File: src/rtl/board_mem_ctrl.sv
// Board memory responder for the connect-four display.
// Holds the 6x7 board (2-bit cells: 0 empty, 1 player1, 2 player2), answers row reads
// from the VGA renderer and executes gravity drops from the game FSM.
// Optional feature macro: BOARD_MC_MOVE_COUNT_EN adds move_cnt/board_full outputs and
// rejects drops without scanning once the board is full.
module board_mem_ctrl #(
    parameter int unsigned READ_LATENCY = 1,
    parameter int unsigned ROW_STRIDE   = 7
) (
    input  logic        clk,
    input  logic        rst,
    input  logic        rden,
    input  logic [5:0]  addr,
    output logic        ready,
    output logic [13:0] data,
    input  logic        drop_req,
    input  logic [2:0]  drop_col,
    input  logic [1:0]  drop_player,
    output logic        drop_ack,
    output logic        drop_ok,
    input  logic        clear_board
`ifdef BOARD_MC_MOVE_COUNT_EN
    ,
    output logic [5:0]  move_cnt,
    output logic        board_full
`endif
);

    typedef enum logic [2:0] {
        StIdle,
        StRdWait,
        StRdAck,
        StRdHold,
        StDropScan,
        StDropDone
    } state_e;

    state_e     state_q;
    logic [1:0] board_q [6][7];
    logic [5:0] addr_q;
    logic [2:0] lat_cnt_q;
    logic [2:0] scan_row_q;
    logic [2:0] col_q;
    logic [1:0] player_q;

    logic [5:0]  rd_addr;
    logic        rd_hit;
    logic [2:0]  rd_row;
    logic [13:0] rd_word;
    logic [1:0]  scan_cell;
    logic        drop_legal;
    logic        drops_blocked;

    // Row decode: in IDLE the live address is used so a latency-1 read needs no wait state
    always_comb begin
        rd_addr = (state_q == StIdle) ? addr : addr_q;
        rd_hit  = 1'b0;
        rd_row  = 3'd0;
        rd_word = 14'd0;
        for (int r = 0; r < 6; r++) begin
            if ({26'd0, rd_addr} == 32'(r) * ROW_STRIDE) begin
                rd_hit = 1'b1;
                rd_row = 3'(r);
            end
        end
        if (rd_hit) begin
            for (int c = 0; c < 7; c++) begin
                rd_word[2*c +: 2] = board_q[rd_row][c];
            end
        end
    end

    // Drop request qualification and the cell currently under the scan pointer
    always_comb begin
        scan_cell  = board_q[scan_row_q][col_q];
        drop_legal = (drop_col <= 3'd6) && ((drop_player == 2'd1) || (drop_player == 2'd2));
    end

`ifdef BOARD_MC_MOVE_COUNT_EN
    logic [5:0] move_cnt_q;
    logic       place_en;
    logic       clear_en;

    assign place_en      = (state_q == StDropScan) && (scan_cell == 2'd0);
    assign clear_en      = (state_q == StIdle) && clear_board;
    assign move_cnt      = move_cnt_q;
    assign board_full    = (move_cnt_q == 6'd42);
    assign drops_blocked = board_full;

    // Successful-drop counter, saturating at a full board
    always_ff @(posedge clk) begin
        if (!rst) begin
            move_cnt_q <= 6'd0;
        end else if (clear_en) begin
            move_cnt_q <= 6'd0;
        end else if (place_en && (move_cnt_q != 6'd42)) begin
            move_cnt_q <= move_cnt_q + 6'd1;
        end
    end
`else
    assign drops_blocked = 1'b0;
`endif

    // Main controller: FSM, board storage and registered handshake outputs
    always_ff @(posedge clk) begin
        if (!rst) begin
            state_q    <= StIdle;
            ready      <= 1'b0;
            data       <= 14'd0;
            drop_ack   <= 1'b0;
            drop_ok    <= 1'b0;
            addr_q     <= 6'd0;
            lat_cnt_q  <= 3'd0;
            scan_row_q <= 3'd0;
            col_q      <= 3'd0;
            player_q   <= 2'd0;
            for (int r = 0; r < 6; r++) begin
                for (int c = 0; c < 7; c++) begin
                    board_q[r][c] <= 2'd0;
                end
            end
        end else begin
            ready    <= 1'b0;
            drop_ack <= 1'b0;
            unique case (state_q)
                StIdle: begin
                    if (clear_board) begin
                        for (int r = 0; r < 6; r++) begin
                            for (int c = 0; c < 7; c++) begin
                                board_q[r][c] <= 2'd0;
                            end
                        end
                    end else if (rden) begin
                        addr_q <= addr;
                        if (READ_LATENCY <= 1) begin
                            ready   <= 1'b1;
                            data    <= rd_word;
                            state_q <= StRdAck;
                        end else begin
                            lat_cnt_q <= 3'd1;
                            state_q   <= StRdWait;
                        end
                    end else if (drop_req) begin
                        col_q      <= drop_col;
                        player_q   <= drop_player;
                        scan_row_q <= 3'd5;
                        if (!drop_legal || drops_blocked) begin
                            drop_ok  <= 1'b0;
                            drop_ack <= 1'b1;
                            state_q  <= StDropDone;
                        end else begin
                            state_q <= StDropScan;
                        end
                    end
                end
                StRdWait: begin
                    if (lat_cnt_q >= 3'(READ_LATENCY - 1)) begin
                        ready   <= 1'b1;
                        data    <= rd_word;
                        state_q <= StRdAck;
                    end else begin
                        lat_cnt_q <= lat_cnt_q + 3'd1;
                    end
                end
                StRdAck: begin
                    state_q <= StRdHold;
                end
                StRdHold: begin
                    // One ready per request: wait for the renderer to let go of rden
                    if (!rden) begin
                        state_q <= StIdle;
                    end
                end
                StDropScan: begin
                    if (scan_cell == 2'd0) begin
                        board_q[scan_row_q][col_q] <= player_q;
                        drop_ok  <= 1'b1;
                        drop_ack <= 1'b1;
                        state_q  <= StDropDone;
                    end else if (scan_row_q == 3'd0) begin
                        drop_ok  <= 1'b0;
                        drop_ack <= 1'b1;
                        state_q  <= StDropDone;
                    end else begin
                        scan_row_q <= scan_row_q - 3'd1;
                    end
                end
                StDropDone: begin
                    state_q <= StIdle;
                end
                default: begin
                    state_q <= StIdle;
                end
            endcase
        end
    end

endmodule
File: config.mk
export PLATFORM = ihp-sg13g2
export DESIGN_NAME = board_mem_ctrl
export DESIGN_NICKNAME = d
export VERILOG_FILES = /design/src/rtl/board_mem_ctrl.sv
export SDC_FILE = /design/constraint.sdc
export NUM_CORES = 1
export LEC_CHECK = 0
export ABC_AREA = 1
export BUFFER_PORTS_ARGS = -buffer_cell sg13g2_buf_2
export CAP_MARGIN = 5
export CORE_MARGIN = 20
export CORE_UTILIZATION = 50
export CTS_BUF_LIST = sg13g2_buf_2 sg13g2_buf_4 sg13g2_buf_8
export DETAILED_ROUTE_END_ITERATION = 10
export HOLD_SLACK_MARGIN = 0.08
export MAX_ROUTING_LAYER = Metal4
export PLACE_DENSITY_LB_ADDON = 0.12
export SYNTH_ARGS = -nofsm -noshare
export SYNTH_HDL_FRONTEND = slang
export SYNTH_SLANG_ARGS = --single-unit
File: constraint.sdc
create_clock -name clk -period 3.9 [get_ports clk]
set_clock_uncertainty 0.15 [all_clocks]
set_input_delay 0.195 -clock clk [delete_from_list [all_inputs] [get_ports clk]]
set_output_delay 0.195 -clock clk [all_outputs]
set_load 0.03 [all_outputs]
# Word-level counts from Yosys, hierarchy flattened
# Memories as Yosys holds them, arrays and structs flattened. A register that Yosys moved wholly into a read port is not among the register bits.
# Index checks and enable logic that the tools add are counted.
# totals
memories	1
in_bits	16
rom_bits	0
regBits	34
latchBits	0
ramBits	84
# memory_table
memory	depth	width	rd	rd_ports_with_merged_regs	wr	line_no	rtl
board_q	6	14	2	1	6	39	logic [1:0] board_q [6][7];
# op_classes
eq_ne	21
bitwise	45
n_lt_le_gt_ge	3
div_mod_pow	0
n_mul	0
n_addsub	1
shifts	0
n_reduce_logical	16
muxes	108
# op_table
op	count
$mux W2	45
$mux W14	6
$mux W3	18
$or A1 B1 Y1	42
$mux W1	30
$pmux W14 S2	1
$ne A2 B2 Y1 const B	8
$pmux W3 S5	1
$reduce_or A14 Y1	1
$eq A6 B5 Y1 const B	2
$reduce_and A6 Y1	2
$reduce_and A4 Y1	2
$bmux W2 S3	1
$demux W2 S3	1
$eq A3 B2 Y1 const B	2
$eq A6 B3 Y1 const B	1
$eq A6 B4 Y1 const B	1
$eq A6 B6 Y1 const B	1
$logic_not A3 Y1	2
$logic_not A6 Y1	1
$mux W6	1
$ne A3 B3 Y1 const B	2
$pmux W1 S2	3
$pmux W3 S2	1
15 further kinds	19

# Depth between registers and ports, before layout
# Gate-level depths: netlist of run 1.
# depth
word_depth	13
ltp_mapped	20
depth_no_buf	16

# Least setup slack after synthesis of run 1
# Ideal clock, no wire load.
# synth_timing
kind	register -> register
start	register (tool-made name)
end	memory board_q[7][10] (netlist bit)
setup_slack_ps	2095
path_buffers	5
setup_time_ps	118
arrival_time_ps	1538
period_less_slack_ps	1805
stages_incl_launch_ff	21
cell_sequence	dfrbpq_1 -> buf_16 -> inv_16 -> buf_16 -> nor3_2 -> nand2b_1 -> nand3_1 -> nand2_1 -> nor2b_1 -> nor2_1 -> nand2_1 -> nand2_2 -> nand3_1 -> buf_4 -> nor2_2 -> inv_8 -> nor3_2 -> buf_8 -> buf_16 -> nand3_1 -> nand2_1
# synth_lines
element	line_no
to (decl)	39

==> metrics.md, run 1 <==
| Metric | Value |
|---|---|
| Die ar. | 50000 um2 |
| Final #Nets | 1492 |
| Clock Sinks | about 150 |
| P_leak | a little over 900 nW |
| Synth Area per Inst | 14.0 um2 |
| Final setup viols | 0 |
| Final Cell Area | 19100 um2 |
| Switching pwr | 1.15 mW |
| Final Non-Filler Cells | 1485 |
| Yosys reg bits | ~150 |
| Worst skew pair latency | a little over 0.3 ns |
| Syn Std Cell Area | 16900 um2 |
| CTS HTree Levels | 5 |
| Top-area cell type share of the netlist area | 0.433 |
| WP data required | 3.94 ns |
| Logic pwr share | 0.195 |
| Crit start category | flip-flop |
| N_diodes | 0 |
| Minimum clock period | 2.90 ns |
| CTS Buffer Depth | 3 |
| RePlAce Congestion | ~0.64 |
| Sequential-to-total area share from yosys stat | 0.433 |
| Drt total wl | approximately 36000 um |
| Global-route wire length before repair | between 50000 and 60000 um |
| Clock slew at reported path FFs | 0.03 ns |
| DR vias | 8512 |
| Outcome | complete, but fails checks |
| Top cells by count, synth | nand3_1, nand2_1, dfrbpq_1 |
| Final Hold Fails | 0 |
| I/O pins | 33 |
| Synthesis warning total | 1 |
| Multi-input gate area | 7310 um2 |
| GRT Total Usage | 0.133 |
| Rows | 47 |
| Die width | between 200 and 250 um |
| Number of max-fanout violations in the final report | 1 |
| Fin Setup TNS | 0 ns |
| Drt wl/cell | 24.3 um |
| CTS tree | done |
| Failing checks | fanout limit |
| Tot Pwr | between 4 and 5 mW |
| Clock Power Share | 0.318 |
| Worst VDD drop | 0.00519 V |
| Buffer count from post-CTS setup fixing | 0 |
| Number of global-route vias before repair | approximately 8800 |
| Fraction of layout cells with a size suffix above 1 | 0.0795 |
| CTS Buf Count | 49 |
| Pin count of the biggest net entering global routing | 17 |
| # DRC | 0 |
| Worst Setup End Kind | flip-flop |
| Port bufs | 32 |
| MaxCap Viol Count | 0 |
| Relative slew slack | 0.708 |
| Fmax | 0.345 GHz |
| Detail Route Antenna Nets | 0 |
| Cts repair resizes | 0 |
| P&R area growth vs syn | 13.0% |
| Tapcells inserted | 0 |
| Syn Inst Count | 1207 |
| Critical-path top delay cell | nor3_1 |
| Yosys top cell by area | dfrbpq_1 |
| DR iter-0 viols | 380 |
| DRT Pass-1 Iters | 4 |
| Final period util | 0.742 |
| Primary FF master, synth | dfrbpq_1 |
| Worst path max stage delay | 0.62 ns |
| Vias per std cell | 5.73 |
| Area contributors post-synth | dfrbpq_1, nand3_1, nand2_1 |
| Final hold slack | 0.128 ns |
| Max Fanout on Critical Path | 8 |
| Setup CP Type | reg -> reg |
| Post-DP HPWL | 28400 um |
| Initial Util | 0.518 |
| Sequential Power Share | 0.487 |
| Top-count cell post-synth | nand3_1 |
| Post-Place Cells | between 1000 and 1500 |
| CP arrival | 2.94 ns |
| Pint | 3.34 mW |
| RSZ-0062 raised after global routing | false |
| Clock root buffer | buf_8 |
| # fillers | between 1500 and 2000 |
| Crit-path cells | buf_1, buf_1, nand3_1, nand3_1, nand3_1, nand3_1, nand2_1, nand2_1, nand3_1, nor3_1, buf_1, nand3_1, nand3_1, nand2_1 |
| Slew Viols, Final | 0 |
| Initial antenna violation count | 0 |
| Worst-Margin Slew | 0.731 ns |
| Dpl cell area | 17500 um2 |
| CP most frequent cell | nand3_1 |
| Core Area | 32600 um2 |
| Grt ovf | 0 |
| Sw Share | 0.255 |
| PwrDens | 236 nW/um2 |
| Unique masters post-synth | 31 |
| Chip height | 224 um |
| Min-Delay Path Class | in -> reg |
| Reg area | roughly 7300 um2 |
-- placed cells by master (no fill, tap or decap), types with 2 or more instances in the layout --
master,netlist,routed
nand3_1,354,354
nand2_1,225,225
dfrbpq_1,149,149
tiehi,1,149
inv_1,105,116
buf_1,36,115
a21oi_1,69,69
nor2_1,68,68
o21ai_1,49,49
buf_8,22,49
buf_2,14,32
dlygate4sd3_1,0,22
nor3_1,18,18
nand2_2,15,15
nand2b_1,11,11
nor3_2,10,10
nor2b_1,9,9
nand3b_1,8,8
nor2_2,4,4
inv_8,2,2
inv_2,2,2
-- logic make-up (layout without fill, tap and decap cells) --
| logic type | after synthesis | in the layout | synth area share |
|---|---|---|---|
| buffers and inverters | 210 | 340 | 0.133 |
| flip-flops | 149 | 149 | 0.433 |
| AO/OA/AOI/OAI | 120 | 120 | 0.0650 |
| XOR/XNOR | 1 | 1 | 0.000861 |
| other | 1 | 149 | 0.000430 |
| AND/OR/NAND/NOR | 726 | 726 | 0.368 |
-- worst max-delay path: cells and delay by family, from the launching register on --
family / cells / cell delay (ns)
DFF: 1 / 0.33
buffers and inverters: 3 / 0.71
and+or+nand+nor: 11 / 1.59
-- power groups by stage --
stage | Clock (mW) | Combinational (mW) | Sequential (mW)
2_1_floorplan | 0 | 0.715 | 2.19
3_3_place_gp | 0 | 0.815 | 2.20
3_5_place_dp | 0 | 0.826 | 2.21
4_1_cts | 1.44 | 0.856 | 2.19
5_1_grt | 1.51 | 0.962 | 2.19
6_report | 1.43 | 0.875 | 2.19
-- area by class of cell --
cell class,count,area share
Clock buffer,49,0.0606
Clock inverter,11,0.00314
Inverter,111,0.0350
Multi-Input combinational cell,847,0.384
Sequential cell,149,0.383
Tie cell,149,0.0567
Timing Repair Buffer,169,0.0779
-- per-stage QoR --
stage | worst slack (ns) | utilization
detailed placement | 1.09 | 0.537
global route | 0.817 | 0.585
global placement | 1.15 | 0.537
finish | 1.00 | 0.585
CTS | 1.05 | 0.585
floorplan | 2.09 | -
-- state kept, by name (all words and copies together), names as in the netlist, named ones only --
register    cells
data           14
col_q           3
drop_ack        1
drop_ok         1
scan_row_q      3
state_q         3
ready           1
addr_q          6
board_q       112
player_q        2
-- repair_timing --
action / CTS / global route
setup endpoints to repair: 0 / 0
hold buffers: 21 / 1
endpoints found under the hold margin: 12 / 1
-- per-layer routing --
layer	track usage	up-vias	routed length, um
Metal1	-	4505	-
Metal2	0.212	3802	16700
Metal3	0.174	205	18200
Metal4	0.00131	0	1210
Metal5	-	-	0
-- worst paths after layout --
check	slack, ns	from	depth (start not counted)	to
worst max-delay path	1.00	flip-flop	14	board_q[4][6]
worst min-delay path	0.13	clear_board	4	scan_row_q[1]
worst max register to register	1.00	flip-flop	14	board_q[4][6]
worst min register to register	0.14	board_q[6][7]	2	board_q[6][7]
(Power assumes the default switching activity.)
==> inputs of run 2 (changes only) <==
==> constraint.sdc (replaced) <==
create_clock -name clk -period 2.61 [get_ports clk]
set_clock_uncertainty 0.15 [all_clocks]
set_input_delay 0.1305 -clock clk [delete_from_list [all_inputs] [get_ports clk]]
set_output_delay 0.1305 -clock clk [all_outputs]
set_load 0.03 [all_outputs]
==> run 2 against run 1 <==
  * The run still ends with fanout limit unresolved
  * Critical path depth increased by 2
  * Utilization increased by 0.68 points
  * Worst setup slack got worse by 0.77 ns
  * First-iteration DRC count increased by 4.7%
  * Via count increased by 1.9%
  * Highest routed layer unchanged
  * Critical path type unchanged
  * Register-to-register slack got worse by 0.77 ns
  * Combinational power increased by 53%
==> metrics.md, run 2 (synthesis gave the netlist of run 1 again) <==
| Metric | Value |
|---|---|
| N_diodes | 0 |
| Final Non-Filler Cells | 1499 |
| P_leak | 909 nW |
| Min-Delay Path Class | reg -> reg |
| Final WS setup | between 0.2 and 0.25 ns |
| PwrDens | 351 nW/um2 |
| Rows | between 40 and 50 |
| Outcome | complete, but fails checks |
| Pin count of the biggest net entering global routing | 17 |
| Final hold slack | around 0.13 ns |
| Clock root buffer | buf_8 |
| Max reg flops | around 110 |
| RSZ-0062 raised after global routing | false |
| Number of max-fanout violations in the final report | 1 |
| RePlAce Congestion | 0.646 |
| WP data required | 2.64 ns |
| Clock Sinks | between 100 and 150 |
| DRT Pass-1 Iters | 5 |
| CP arrival | 2.41 ns |
| Final Hold Fails | 0 |
| Clock Power Share | 0.316 |
| Fmax | roughly 0.42 GHz |
| Commonest cells after routing, fill and taps aside | nand3_1, nand2_1, dfrbpq_1, tiehi, inv_1 |
| MaxCap Viol Count | 0 |
| Minimum clock period | 2.38 ns |
| Logic pwr share | 0.199 |
| Initial antenna violation count | 0 |
| Final #Nets | roughly 1500 |
| Post-DP HPWL | approximately 28000 um |
| Max Fanout on Critical Path | 8 |
| Sw Share | 0.258 |
| Most common cell after layout, fill and taps aside | nand3_1 |
| Fraction of layout cells with a size suffix above 1 | 0.0887 |
| Failing checks | fanout limit |
| Crit start category | flip-flop |
| Final period util | 0.910 |
| Pint | 5.02 mW |
| Vias per std cell | 5.79 |
| Die width | 224 um |
| CTS tree | done |
| Setup CP Type | reg -> reg |
| Worst-Margin Slew | ~0.85 ns |
| Number of global-route vias before repair | between 8000 and 9000 |
| Chip height | approximately 220 um |
| Clock slew at reported path FFs | 0.03 ns |
| Biggest regs | board_q x112, data x14, addr_q x6 |
| CTS Buffer Depth | 3 |
| Pre-CTS setup slack | 0.139 ns |
| Detail Route Antenna Nets | 0 |
| Port bufs | 32 |
| Fin Setup TNS | 0 ns |
| Hold path depth | 2 |
| # DRC | 0 |
| I/O pins | 33 |
| Initial Util | 0.518 |
| Most flops, register | board_q |
| Relative slew slack | 0.662 |
| Worst VDD drop | 0.00571 V |
| P&R area growth vs syn | 14.3% |
| Drt total wl | ~37000 um |
| DR vias | 8676 |
| Slew Viols, Final | 0 |
| R2R cell count | 16 |
| Global-route wire length before repair | between 50000 and 60000 um |
| Drt wl/cell | 24.5 um |
| GRT Total Usage | 0.134 |
| Grt ovf | 0 |
| Final Util | 0.592 |
| Tapcells inserted | 0 |
| Switching pwr | 1.75 mW |
| R2r setup slk | about 0.23 ns |
| Post-Place Cells | 1417 |
| Sequential Power Share | 0.485 |
| DR iter-0 viols | 398 |
| Core Area | 32600 um2 |
| Worst Setup End Kind | flip-flop |
| CTS Buf Count | 49 |
| CTS HTree Levels | 5 |
| Worst skew pair latency | between 0.3 and 0.4 ns |
| Die ar. | 50000 um2 |
| Final setup viols | 0 |
==> run 2: power groups by stage <==
stage	sequential (mW)	combinational, mW	clock, mW
detailed placement	3.30	1.28	0
floorplan	3.28	1.07	0
global placement	3.30	1.28	0
global route	3.28	1.47	2.26
CTS	3.28	1.33	2.15
finish	3.28	1.34	2.14
==> run 2: worst paths after layout <==
kind / end / startpoint
setup / recovery: board_q[7][12] / flip-flop
hold / removal: board_q[7][11] / board_q[7][11]
setup reg to reg: board_q[7][12] / flip-flop
hold reg to reg: board_q[7][11] / board_q[7][11]
==> run 2: metrics by stage <==
stage,total power [mW],instance area (um2)
floorplan,4.34,17900
finish,6.76,19300
detailed placement,4.58,17700
global placement,4.58,17700
CTS,6.75,19300
global route,7.02,19300
==> run 2: layout make-up <==
type,count,area (um2)
timing repair buffer,183,1700
sequential,149,7300
multi-input combinational,847,7320
clock inverter,11,59.9
fill,1863,13300
tie,149,1080
clock buffer,49,1160
inverter,111,668
==> run 2: layer usage <==
layer,global-route usage,share of wire,routed length [um],vias up
Metal2,0.223,0.48,17600,3928
Metal5,-,0,0,-
Metal1,-,-,-,4532
Metal3,0.168,0.49,17800,216
Metal4,0.000697,0.034,1260,0
==> run 2: timing repair <==
action / CTS / global route
gates resized for setup: 0 / 1
hold endpoints to repair: 21 / 0
setup buffers: 0 / 0
hold buffers: 22 / 0
setup endpoints to repair: 0 / 20
==> run 2: worst max-delay path, stage by stage (launching register included) <==
cell and delay (ns):
dfrbpq_1 0.35, buf_1 0.24, buf_1 0.17, nand3_1 0.11
nand3_1 0.06, nand3_1 0.09, nand3_1 0.06, nand2_1 0.05
nand2_1 0.05, nand3_1 0.12, nor2_2 0.15, inv_8 0.07
nor3_2 0.26, buf_2 0.18, nand2_2 0.05, nand2_1 0.05
nand2_1 0.05
